==> src/rtl/serial_addsub_pkg.sv <==
// rtl/serial_addsub_pkg.sv - shared types and constant helpers for the bit-serial adder/subtractor
//
// Purpose: FSM state encoding, counter sizing helper and saturation constants
//          used by serial_addsub_nbit.
// Ports:   none (package).
package serial_addsub_pkg;

  typedef enum logic [1:0] {
    IDLE = 2'd0,
    RUN  = 2'd1,
    DONE = 2'd2
  } state_e;

  // Widest operand the saturation helpers can describe.
  localparam int SAT_W = 64;

  // Ceiling log2; returns 0 for n <= 1.
  function automatic int clog2(input int n);
    int r;
    r = 0;
    for (int i = 0; i < 31; i++) begin
      if ((1 << i) < n) r = i + 1;
    end
    return r;
  endfunction

  // Largest positive two's-complement value of a w-bit word (0 then ones).
  function automatic logic [SAT_W-1:0] SAT_MAX(input int w);
    return (SAT_W'(1) << (w - 1)) - SAT_W'(1);
  endfunction

  // Most negative two's-complement value of a w-bit word (1 then zeros).
  function automatic logic [SAT_W-1:0] SAT_MIN(input int w);
    return SAT_W'(1) << (w - 1);
  endfunction

endpackage

==> src/rtl/serial_digit_adder.sv <==
// rtl/serial_digit_adder.sv - combinational DIGIT-bit ripple-carry adder slice
//
// Purpose: adds one digit of each operand plus a carry-in.
// Ports:
//   x, y   in  DIGIT  operand digits
//   cin    in  1      carry into bit 0 of the digit
//   s      out DIGIT  sum digit
//   cout   out 1      carry out of the top bit of the digit
//   c_msb  out 1      carry into the top bit of the digit (for overflow)
module serial_digit_adder #(
  parameter int DIGIT = 1
) (
  input  logic [DIGIT-1:0] x,
  input  logic [DIGIT-1:0] y,
  input  logic             cin,
  output logic [DIGIT-1:0] s,
  output logic             cout,
  output logic             c_msb
);

  logic [DIGIT:0] c;

  always_comb begin
    c    = '0;
    s    = '0;
    c[0] = cin;
    for (int i = 0; i < DIGIT; i++) begin
      s[i]     = x[i] ^ y[i] ^ c[i];
      c[i + 1] = (x[i] & y[i]) | (c[i] & (x[i] ^ y[i]));
    end
  end

  assign cout  = c[DIGIT];
  assign c_msb = c[DIGIT-1];

endmodule

==> src/rtl/serial_addsub_nbit.sv <==
// rtl/serial_addsub_nbit.sv - handshaked bit-serial adder/subtractor, DIGIT bits per clock
//
// Purpose: accepts A, B and mode on an input handshake, adds or subtracts them
//          LSB digit first over WIDTH/DIGIT cycles, then presents the result on
//          an output handshake.
// Optional feature: define SERIAL_ADDSUB_SAT_EN to saturate the sum on signed
//          overflow; otherwise the sum wraps modulo 2^WIDTH.
// Ports:
//   clk        in  1      rising-edge clock
//   rst        in  1      synchronous active-high reset
//   in_valid   in  1      operands and mode valid
//   in_ready   out 1      block can accept operands (IDLE only)
//   a, b       in  WIDTH  operands
//   sub        in  1      0: A+B, 1: A-B
//   out_valid  out 1      result valid (DONE)
//   out_ready  in  1      consumer accepts result
//   sum        out WIDTH  result
//   cout       out 1      carry out of MSB (subtract: 1 = no borrow)
//   ovf        out 1      two's-complement overflow
module serial_addsub_nbit
  import serial_addsub_pkg::*;
#(
  parameter int WIDTH = 8,
  parameter int DIGIT = 1
) (
  input  logic             clk,
  input  logic             rst,
  input  logic             in_valid,
  output logic             in_ready,
  input  logic [WIDTH-1:0] a,
  input  logic [WIDTH-1:0] b,
  input  logic             sub,
  output logic             out_valid,
  input  logic             out_ready,
  output logic [WIDTH-1:0] sum,
  output logic             cout,
  output logic             ovf
);

  localparam int NDIG = WIDTH / DIGIT;
  localparam int CW   = (NDIG > 1) ? clog2(NDIG) : 1;
  localparam logic [CW-1:0] LAST_DIG = CW'(NDIG - 1);

  state_e           state_q;
  logic [WIDTH-1:0] a_q, b_q, sum_q;
  logic             carry_q, cout_q, ovf_q, out_valid_q;
  logic [CW-1:0]    cnt_q;

  logic [DIGIT-1:0] dig_s;
  logic             dig_cout, dig_c_msb;
  logic [WIDTH-1:0] a_d, b_d, sum_d, sum_fin_d;
  logic [CW-1:0]    cnt_d;
  logic             ovf_d, last_dig;

  serial_digit_adder #(.DIGIT(DIGIT)) u_digit (
    .x     (a_q[DIGIT-1:0]),
    .y     (b_q[DIGIT-1:0]),
    .cin   (carry_q),
    .s     (dig_s),
    .cout  (dig_cout),
    .c_msb (dig_c_msb)
  );

  assign a_d      = a_q >> DIGIT;
  assign b_d      = b_q >> DIGIT;
  assign cnt_d    = cnt_q + CW'(1);
  assign last_dig = (cnt_q == LAST_DIG);
  // On the last digit the adder's top bit is result bit WIDTH-1.
  assign ovf_d    = dig_c_msb ^ dig_cout;

  // New digit enters at the top; after NDIG shifts the LSB digit sits at bit 0.
  if (DIGIT == WIDTH) begin : g_sum_full
    assign sum_d = dig_s;
  end else begin : g_sum_shift
    assign sum_d = {dig_s, sum_q[WIDTH-1:DIGIT]};
  end

`ifdef SERIAL_ADDSUB_SAT_EN
  localparam logic [SAT_W-1:0] SAT_MAX_W = SAT_MAX(WIDTH);
  localparam logic [SAT_W-1:0] SAT_MIN_W = SAT_MIN(WIDTH);
  localparam logic [WIDTH-1:0] SAT_POS   = SAT_MAX_W[WIDTH-1:0];
  localparam logic [WIDTH-1:0] SAT_NEG   = SAT_MIN_W[WIDTH-1:0];

  // A wrapped negative sign means the true result was too positive, and vice versa.
  assign sum_fin_d = ovf_d ? (dig_s[DIGIT-1] ? SAT_POS : SAT_NEG) : sum_d;
`else
  assign sum_fin_d = sum_d;
`endif

  always_ff @(posedge clk) begin
    if (rst) begin
      state_q     <= IDLE;
      a_q         <= '0;
      b_q         <= '0;
      sum_q       <= '0;
      carry_q     <= 1'b0;
      cnt_q       <= '0;
      cout_q      <= 1'b0;
      ovf_q       <= 1'b0;
      out_valid_q <= 1'b0;
    end else begin
      case (state_q)
        IDLE: begin
          if (in_valid) begin
            // Subtract as A + ~B + 1: invert B here, inject the +1 as carry-in.
            a_q     <= a;
            b_q     <= b ^ {WIDTH{sub}};
            sum_q   <= '0;
            carry_q <= sub;
            cnt_q   <= '0;
            state_q <= RUN;
          end
        end
        RUN: begin
          a_q     <= a_d;
          b_q     <= b_d;
          carry_q <= dig_cout;
          cnt_q   <= cnt_d;
          if (last_dig) begin
            sum_q       <= sum_fin_d;
            cout_q      <= dig_cout;
            ovf_q       <= ovf_d;
            out_valid_q <= 1'b1;
            state_q     <= DONE;
          end else begin
            sum_q <= sum_d;
          end
        end
        DONE: begin
          if (out_ready) begin
            out_valid_q <= 1'b0;
            state_q     <= IDLE;
          end
        end
        default: state_q <= IDLE;
      endcase
    end
  end

  assign in_ready  = (state_q == IDLE) && !rst;
  assign out_valid = out_valid_q;
  assign sum       = sum_q;
  assign cout      = cout_q;
  assign ovf       = ovf_q;

endmodule

==> config.mk <==
export PLATFORM = ihp-sg13g2
export DESIGN_NAME = serial_addsub_nbit
export DESIGN_NICKNAME = d
export VERILOG_FILES = /design/src/rtl/serial_addsub_pkg.sv /design/src/rtl/serial_digit_adder.sv /design/src/rtl/serial_addsub_nbit.sv
export SDC_FILE = /design/constraint.sdc
export NUM_CORES = 1
export LEC_CHECK = 0
export BUFFER_PORTS_ARGS = -buffer_cell sg13g2_buf_2
export CORE_AREA = 25 25 97 136
export DETAILED_ROUTE_END_ITERATION = 8
export DIE_AREA = 0 0 122 161
export REMOVE_ABC_BUFFERS = 1
export SYNTH_ARGS = -nofsm -noshare
export SYNTH_HDL_FRONTEND = slang
export SYNTH_SLANG_ARGS = --single-unit
==> constraint.sdc <==
create_clock -name clk -period 1.3 [get_ports clk]
set_clock_uncertainty 0.05 [all_clocks]
set_input_delay 0.13 -clock clk [delete_from_list [all_inputs] [get_ports clk]]
set_output_delay 0.13 -clock clk [all_outputs]
set_load 0.05 [all_outputs]
==> results of run 1 <==
## cell type report
| class | instances | area, sq um |
|---|---|---|
| flip-flops and latches | 33 | 1620 |
| repair buffers | 51 | 470 |
| tie cells | 33 | 240 |
| inverters | 9 | 49.0 |
| clock buffers | 9 | 131 |
| clock inverters | 7 | 38.1 |
| fillers | 472 | 3880 |
| multi-input cells | 108 | 1150 |
## cells in the mapped netlist
master | n | area [sq um]
nor2b_2 | 1 | 12.7
buf_8 | 6 | 142
dfrbpq_1 | 33 | 1620
o21ai_1 | 10 | 90.7
nor3_2 | 1 | 16.3
buf_1 | 6 | 43.5
nand2_1 | 9 | 65.3
and4_1 | 1 | 14.5
a221oi_1 | 8 | 116
nor2_1 | 17 | 123
nor2b_1 | 1 | 9.07
buf_4 | 1 | 14.5
nand2_2 | 1 | 10.9
or3_1 | 1 | 12.7
inv_1 | 9 | 49.0
xnor2_1 | 2 | 29.0
xor2_1 | 8 | 116
a22oi_1 | 19 | 206
nor3_1 | 3 | 27.2
mux2_1 | 2 | 36.3
tiehi | 1 | 7.26
nand2b_1 | 2 | 18.1
nand3b_1 | 8 | 102
a21oi_1 | 11 | 99.8
a21oi_2 | 3 | 43.5
## metrics by stage
step | hold WS [ns] | utilization | instance area [sq um]
after global routing | 0.0214 | 0.488 | 3690
after global placement | 0.237 | 0.466 | 3530
after CTS | 0.0295 | 0.488 | 3690
after floorplan | 0.133 | - | 3060
after detailed placement | 0.234 | 0.466 | 3530
final | 0.0319 | 0.488 | 3690
## cells by family after synthesis
kind of cell | count (synthesis)
other cells | 1
simple gates | 45
mux | 2
buf+inv | 22
flops | 33
compound gates | 51
xor+xnor | 10
## worst max path at each step
stage	start	to	slack [ns]	cells after the start
6_report	state_q[1]	a_q[6]	0.15	6
5_1_grt	state_q[1]	a_q[6]	0.04	6
4_1_cts	state_q[1]	a_q[6]	0.14	6
3_5_place_dp	state_q[1]	a_q[6]	0.15	6
3_3_place_gp	state_q[1]	a_q[6]	0.23	6
2_1_floorplan	state_q[0]	b_q[0]	-0.36	3
## registers in the layout, summed over array words and instances (netlist names)
name and count:
ovf 1, cnt_q 3, state_q 2, a_q 8, b_q 8, out_valid 1, carry_q 1, cout 1
sum 8
## worst register-to-register path: cells and delay by family, from the launching register on
kind / cells / stage delay (ns)
buffers and inverters: 3 / 0.38
DFF: 1 / 0.24
AOI/OAI and AO/OA: 3 / 0.33
## routing by layer
metal	share of wire	vias to the layer above	global-route usage	wire, um
Metal1	-	748	-	-
Metal2	0.64	566	0.123	3540
Metal3	0.36	13	0.0539	1990
Metal4	0.0077	0	0	43
Metal5	0	-	0	0
## placed cells by master, fill, tap and decap left out, types with 9 or more instances in the layout
| cell type | instances |
|---|---|
| dfrbpq_1 | 33 |
| inv_1 | 16 |
| a22oi_1 | 19 |
| nand2_1 | 9 |
| o21ai_1 | 10 |
| buf_1 | 15 |
| buf_2 | 33 |
| a21oi_1 | 11 |
| nor2_1 | 17 |
| tiehi | 33 |
| buf_4 | 10 |
## report_power, final
group / switching (mW) / internal (mW)
clock network: 0.250 / 0.269
logic: 0.107 / 0.0779
registers: 0.0213 / 1.43
==> qor.yml, run 1 <==
run_status:
  outcome: "completed"
clocking:
  h-tree-depth: 3
  cts_buffers: 9
  cts_buffer_depth: 2
  cts.sinks: 33
  cts_tree: "done"
  cts_setup_buffers: 0
  clk_pin_slew_ns: 0.04
  clk_latency_ns: 0.22
  cts_resized: 0
  clockRootBuffer: "buf_4"
  hold_buffers: 0
setup_path:
  worstPathCellList: "inv_1, o21ai_1, buf_8, buf_4, a21oi_2, a221oi_1"
  crit_required_ns: 1.33
  critPathSlowestCell: "dfrbpq_1"
  path_delay_family: "buffers and inverters"
  path_buf_inv: 3
  arrival_ns: 1.18
  timing.rr.start: "state_q[1]"
  cp_max_fo: 8
  r2r_slack_ns: 0.15
  crit_path_max_incr_delay_ns: 0.24
  critical_path_class: "reg -> reg"
  startpoint_type: "register"
  worstRegToRegCells: 6
  reg2reg_to: "a_q[6]"
  endpoint_kind: "register"
die:
  start_util: 0.399
  tapCellCount: 0
  ioPinCount: 33
  core_sq_mm: 0.00757
  dieArea_sq_mm: 0.0196
  rows: 28
  fp.dieH_um: 161
  dieWidth_um: 122
logic_synthesis:
  syn_area_sq_mm: 0.00302
  synth_compound_area_frac: 0.184
  synth_comb_area_leader: "compound AO/OA/AOI/OAI gates"
  yosysWarnings: 1
  syn_inst: 164
  ys_types: 25
  ys_seq_area_frac: 0.535
  synth-seq-cells: 33
  synthMuxAreaShare: 0.0120
  synth.avg_cell_area_sq_um: 18.4
  synth_simple_gate_area_frac: 0.136
  synth_xor_area_frac: 0.0480
min_path:
  worstHoldPathType: "in -> reg"
  hold_start: "a[2]"
  hold_path_end: "a_q[2]"
  min_path_cells: 3
route:
  route.detailed.drc: 0
  vias_per_cell: 5.31
  dr.first_iter.drc_count: 67
  post_drt_wl_per_cell_um: 22.3
  routed_wl_um: 5570
  drt_first_pass_iters: 4
  postRouteAntennaNets: 0
  route.vias.total: 1327
sta:
  worstMarginPinSlew_ns: 0.251
  relSlewSlack: 0.900
  tns_ns: 0
  rsz0062_at_grt: "no"
  max_freq_mhz: 866
  setup_ws_ns: 0.145
  setup_viol: 0
  finalMaxSlewViolations: 0
  finalCritPeriodShare: 0.888
  finalCriticalPeriod_ns: 1.15
  fanout_violations: 0
  finalHoldViolCount: 0
pwr:
  power_leakage_nw: 253
  power.total_mw: 2.15
  powerDensity_mw_per_mm2: 583
  peakVddDrop_v: 0.00699
global_routing:
  antenna_found_initial: 0
  grt_overflow: 0
  grt_pass1_wl_um: 8730
  grt_max_degree: 9
  grt_pass1_vias: 1344
  grt.total_usage: 0.0424
place:
  finalWeightedCongestion: 0.458
  dp.cells: 234
  io_buffers: 32
  pre_cts_ws_ns: 0.152
  dp_hpwl_um: 4430
layout:
  layout-drive-gt1-share: 0.204
  syn2layout_area_growth_pct: 22.2
  final_nets: 266
  antenna_cells: 0
  final_cells: 250
job:
  cap_violations: 0
Power figures use the tool's default switching activity.
==> inputs of run 2 (changes only) <==
==> constraint.sdc (replaced) <==
create_clock -name clk -period 1 [get_ports clk]
set_clock_uncertainty 0.05 [all_clocks]
set_input_delay 0.1 -clock clk [delete_from_list [all_inputs] [get_ports clk]]
set_output_delay 0.1 -clock clk [all_outputs]
set_load 0.05 [all_outputs]
==> run 2 against run 1 <==
  * Global-route usage up 0.10 points
  * Sequential cell count unchanged
  * Critical path depth shrank 2
  * Worst hold slack worse by 0.018 ns
  * Worst setup slack got worse by 0.090 ns
  * Total power rose by 32%
  * First-iteration DRC count is 24% lower
  * Clock power rose by 29%
  * Combinational power rose by 52%
  * Final cell count is 7.2% higher
  * Cell area grew 7.6%
  * Wire length increased by 0.99%
  * Critical endpoint is now in_ready
  * Largest cell class unchanged
  * Largest power group unchanged
  * Highest routed layer unchanged
==> qor.yml, run 2 (same netlist as run 1, synthesis figures left out) <==
job:
  cap_violations: 0  # unchanged
place:
  io_buffers: 32  # unchanged
  dp_hpwl_um: 4330  # -2.4%
  dpl_cell_area_sq_mm: 0.00367  # +4.0%
  finalWeightedCongestion: 0.457  # -0.15%
min_path:
  worstHoldPathType: "in -> reg"
  min_path_cells: 3  # unchanged
  hold_start: "a[7]"
  hold_path_end: "a_q[7]"
setup_path:
  critPathSlowestCell: "dfrbpq_2"
  worstRegToRegCells: 4  # -2
  path_delay_family: "buffers and inverters"
  timing.rr.start: "cnt_q[1]"
  cp_common_cell: "buf_8"
  cp_max_fo: 3  # -5
  critical_path_class: "reg -> out"
  worstPathCellList: "buf_8, buf_8, nor3_2, buf_8"
  arrival_ns: 0.80  # -0.38 ns
  reg2reg_to: "cout"
  path_buf_inv: 3  # unchanged
  crit_path_max_incr_delay_ns: 0.20  # -0.04 ns
  startpoint_type: "register"
  r2r_slack_ns: 0.08  # -0.07 ns
  endpoint_kind: "output pin"
  crit_required_ns: 0.85  # -0.48 ns
sta:
  setup_viol: 0  # unchanged
  fanout_violations: 0  # unchanged
  max_freq_mhz: 1060
  worstMarginPinSlew_ns: 0.152  # -0.0991 ns
  finalHoldViolCount: 0  # unchanged
  finalMaxSlewViolations: 0  # unchanged
  finalCritPeriodShare: 0.945
  relSlewSlack: 0.940  # +0.0395
  finalCriticalPeriod_ns: 0.945
  rsz0062_at_grt: "yes"
die:
  rows: 28  # unchanged
  core_sq_mm: 0.00757  # unchanged
  dieWidth_um: 122  # unchanged
  fp.dieH_um: 161  # unchanged
  start_util: 0.399  # unchanged
  ioPinCount: 33  # unchanged
  dieArea_sq_mm: 0.0196  # unchanged
  tapCellCount: 0  # unchanged
pwr:
  power.total_mw: 2.83  # +32%
  peakVddDrop_v: 0.00495  # -29%
  power_leakage_nw: 242  # -4.1%
  powerDensity_mw_per_mm2: 713  # +22%
clocking:
  cts_buffer_depth: 2  # unchanged
  cts.sinks: 33  # unchanged
  clk_latency_ns: 0.22  # about the same
  clockRootBuffer: "buf_4"
  h-tree-depth: 3  # unchanged
  cts_tree: "done"
  clk_pin_slew_ns: 0.04  # about the same
  cts_buffers: 9  # unchanged
route:
  dr.first_iter.drc_count: 51  # -24%
  route.detailed.drc: 0  # unchanged
  post_drt_wl_per_cell_um: 21.0  # -5.8%
  vias_per_cell: 5.14  # -3.1%
  postRouteAntennaNets: 0  # unchanged
  drt_first_pass_iters: 4  # unchanged
  routed_wl_um: 5630  # +0.99%
  route.vias.total: 1378  # +3.8%
layout:
  post-route-util: 0.525  # +0.0372
  final_nets: 284  # +6.8%
  final_cell_area_sq_mm: 0.00398  # +7.6%
  syn2layout_area_growth_pct: 31.5
  layout-drive-gt1-share: 0.235  # +0.0311
  final_cell_mix: "buf_2, tiehi, dfrbpq_1"
  fillers: 452  # -4.2%
  antenna_cells: 0  # unchanged
  final_common_cell: "buf_2"
global_routing:
  grt_pass1_wl_um: 9160  # +5.0%
  grt.total_usage: 0.0434  # +0.00105
  grt_max_degree: 9  # unchanged
  antenna_found_initial: 0  # unchanged
  grt_pass1_vias: 1492  # +11%
  grt_overflow: 0  # unchanged
run_status:
  outcome: "completed"
run 2: cell types whose count changed in the layout (fill, tap and decap cells not counted), sizes merged:
| cell | before | now |
|---|---|---|
| buf | 60 | 75 |
| dlygate4sd3 | 0 | 3 |
run 2: metal layers:
| metal | global-route usage | wire length (um) |
|---|---|---|
| Metal2 | 0.125 | 3520 |
| Metal3 | 0.0544 | 1990 |
| Metal4 | 0.00140 | 123 |
| Metal5 | 0 | 0 |
run 2: how the worst max path moves through the flow:
stage / startpoint / to / slack (ns) / cells past startpoint
2_1_floorplan: state_q[0] / b_q[0] / -0.66 / 3
3_3_place_gp: state_q[1] / a_q[0] / 0.06 / 5
3_5_place_dp: state_q[0] / a_q[6] / 0.05 / 5
4_1_cts: state_q[1] / in_ready / 0.008 / 4
5_1_grt: state_q[1] / in_ready / -0.03 / 4
6_report: state_q[1] / in_ready / 0.05 / 4
run 2: final cells by class:
cell class	count	area [sq um]	share of cell area
tie cells	33	240	0.0602
repair buffers	69	740	0.186
clock buffers	9	131	0.0329
flip-flops and latches	33	1620	0.408
clock inverters	7	38.1	0.00958
multi-input cells	108	1160	0.291
inverters	9	49.0	0.0123
run 2: worst reg2reg max path, stage delays in order (launching register included):
cell	delay, ns
dfrbpq_1	0.21
and4_1	0.20
nand2_2	0.09
mux2_1	0.15
nor2b_1	0.09
run 2: power breakdown:
group | switching (mW) | internal (mW)
logic | 0.145 | 0.136
registers | 0.0254 | 1.86
clock network | 0.321 | 0.350
total | 0.491 | 2.34
run 2: timing repair:
item	in CTS	in global routing
resized for setup	4	9
hold buffers	3	0
setup buffers	1	1
pin swaps	1	3
gates cloned	0	0
hold endpoints to repair	3	0
setup endpoints to repair	1	18
run 2: stage by stage:
| step | cells | setup WS (ns) | hold slack [ns] | TNS [ns] |
|---|---|---|---|---|
| after floorplan | 183 | -0.662 | 0.103 | -18.08 |
| after global placement | 247 | 0.0634 | 0.231 | 0 |
| after detailed placement | 247 | 0.0533 | 0.233 | 0 |
| after CTS | 267 | 0.00780 | 0.00252 | 0 |
| after global routing | 268 | -0.0284 | 0.000494 | -0.0288 |
| final | 268 | 0.0547 | 0.0143 | 0 |
==> inputs of run 3 (changes only) <==
--- a/config.mk
+++ b/config.mk
@@ -9,7 +9,9 @@
 export CORE_AREA = 25 25 97 136
 export DETAILED_ROUTE_END_ITERATION = 8
 export DIE_AREA = 0 0 122 161
+export PLACE_DENSITY = 0.72
 export REMOVE_ABC_BUFFERS = 1
+export SKIP_LAST_GASP = 1
 export SYNTH_ARGS = -nofsm -noshare
 export SYNTH_HDL_FRONTEND = slang
 export SYNTH_SLANG_ARGS = --single-unit
==> run 3 against run 2 <==
  * Cell area down 4.8%
  * Non-clock buffer count down 13
  * Largest power group unchanged
  * Utilization down 2.5 points
  * Critical endpoint is now b_q[6]
  * Die area unchanged
  * Worst hold slack worse by 0.0055 ns
==> qor.yml, run 3 (same netlist as run 1, synthesis figures left out) <==
setup_path:
  startpoint_type: "register"
  critPathSlowestCell: "dfrbpq_2"
  worstPathCellList: "o21ai_1, buf_8, buf_4, a22oi_1, o21ai_1"
  endpoint_kind: "register"
  cp_common_cell: "o21ai_1"
  critical_path_class: "reg -> reg"
  crit_path_max_incr_delay_ns: 0.21  # about the same
  cp_max_fo: 7  # +4
  crit_required_ns: 1.05  # +0.20 ns
  arrival_ns: 1.01  # +0.21 ns
global_routing:
  grt.total_usage: 0.0394  # -0.00403
  grt_pass1_wl_um: 8470  # -7.5%
  antenna_found_initial: 0  # unchanged
  grt_overflow: 0  # unchanged
  grt_max_degree: 9  # unchanged
  grt_pass1_vias: 1371  # -8.1%
sta:
  max_freq_mhz: 1040  # -1.6%
  setup_viol: 0  # unchanged
  tns_ns: 0  # unchanged
  relSlewSlack: 0.918  # -0.0212
  worstMarginPinSlew_ns: 0.205  # +0.0532 ns
  finalMaxSlewViolations: 0  # unchanged
  finalHoldViolCount: 0  # unchanged
  rsz0062_at_grt: "yes"
  finalCriticalPeriod_ns: 0.960  # +0.0152 ns
  fanout_violations: 0  # unchanged
  finalCritPeriodShare: 0.960  # +0.0152
min_path:
  worstHoldPathType: "in -> reg"
route:
  vias_per_cell: 5.13  # -0.32%
  drt_first_pass_iters: 4  # unchanged
  route.detailed.drc: 0  # unchanged
  routed_wl_um: 5310  # -5.7%
  route.vias.total: 1307  # -5.2%
  post_drt_wl_per_cell_um: 20.8  # -0.93%
  dr.first_iter.drc_count: 61  # +20%
  postRouteAntennaNets: 0  # unchanged
die:
  tapCellCount: 0  # unchanged
  start_util: 0.399  # unchanged
  dieWidth_um: 122  # unchanged
  fp.dieH_um: 161  # unchanged
  rows: 28  # unchanged
  ioPinCount: 33  # unchanged
  core_sq_mm: 0.00757  # unchanged
  dieArea_sq_mm: 0.0196  # unchanged
clocking:
  cts_buffer_depth: 2  # unchanged
  clk_latency_ns: 0.22  # about the same
  cts.sinks: 33  # unchanged
  h-tree-depth: 3  # unchanged
  clk_pin_slew_ns: 0.04  # about the same
  clockRootBuffer: "buf_4"
  cts_buffers: 9  # unchanged
  cts_tree: "done"
layout:
  layout-drive-gt1-share: 0.231  # -0.00370
  antenna_cells: 0  # unchanged
  final_nets: 271  # -4.6%
  final_common_cell: "buf_2"
  final_cell_mix: "buf_2, tiehi, dfrbpq_1"
  syn2layout_area_growth_pct: 25.2
  fillers: 466  # +3.1%
  post-route-util: 0.500  # -0.0252
pwr:
  power_leakage_nw: 250  # +3.3%
  powerDensity_mw_per_mm2: 741  # +4.0%
  peakVddDrop_v: 0.00585  # +18%
place:
  finalWeightedCongestion: 0.476  # +4.3%
  dp_hpwl_um: 4280  # -0.99%
  io_buffers: 32  # unchanged
job:
  cap_violations: 0  # unchanged
run_status:
  outcome: "completed"
## run 3: cell types whose count changed in the layout (fill, tap and decap cells not counted), sizes merged
cell,change
buf,-11
dlygate4sd3,-2
## run 3: layout make-up
| type | count | area [sq um] | share of cell area |
|---|---|---|---|
| clock inverter | 7 | 38.1 | 0.0101 |
| clock buffer | 9 | 131 | 0.0345 |
| sequential | 33 | 1620 | 0.428 |
| multi-input combinational | 108 | 1150 | 0.304 |
| inverter | 9 | 49.0 | 0.0129 |
| tie | 33 | 240 | 0.0633 |
| timing repair buffer | 56 | 557 | 0.147 |
## run 3: repair_timing
action                                  in CTS  in global routing
endpoints found under the hold margin        0                  1
pin swaps                                    2                  3
endpoints found under the setup margin       2                 25
hold buffers                                 0                  1
resized for setup                            0                  9
setup buffers                                0                  1
## run 3: power by group
group | internal (mW) | switching, mW | total [mW]
sequential | 1.86 | 0.0269 | 1.88
clock | 0.350 | 0.320 | 0.670
combinational | 0.115 | 0.137 | 0.252
## run 3: worst paths after layout
| check | start | endpoint | slack, ns | cells after the start |
|---|---|---|---|---|
| min reg2reg | ovf | ovf | 0.25 | 2 |
| max | state_q[0] | b_q[6] | 0.04 | 5 |
| min | a[0] | a_q[0] | 0.009 | 3 |
| max reg2reg | state_q[0] | b_q[6] | 0.04 | 5 |
## run 3: per-stage QoR
stage | instances | total power [mW] | instance area, sq um | setup WS (ns) | hold slack (ns)
finish | 255 | 2.81 | 3780 | 0.0396 | 0.00886
global route | 255 | 2.91 | 3780 | -0.00874 | -0.0000395
CTS | 253 | 2.81 | 3730 | 0.00341 | 0.00554
detailed placement | 237 | 2.14 | 3560 | 0.00545 | 0.239
global placement | 237 | 2.14 | 3560 | 0.0401 | 0.234
floorplan | 183 | 2.03 | 3060 | -0.662 | 0.103
## run 3: routing by layer
metal | GRT usage | up-vias | wire length (um)
Metal2 | 0.107 | 541 | 3300
Metal5 | 0 | - | 0
Metal4 | 0 | 0 | 52
Metal1 | - | 756 | -
Metal3 | 0.0558 | 10 | 1960
## run 3: worst max-delay path, delay by kind of cell, from the launching register on
kind,cells,cell delay [ns]
buf+inv,2,0.23
flops,1,0.21
compound gates,3,0.35
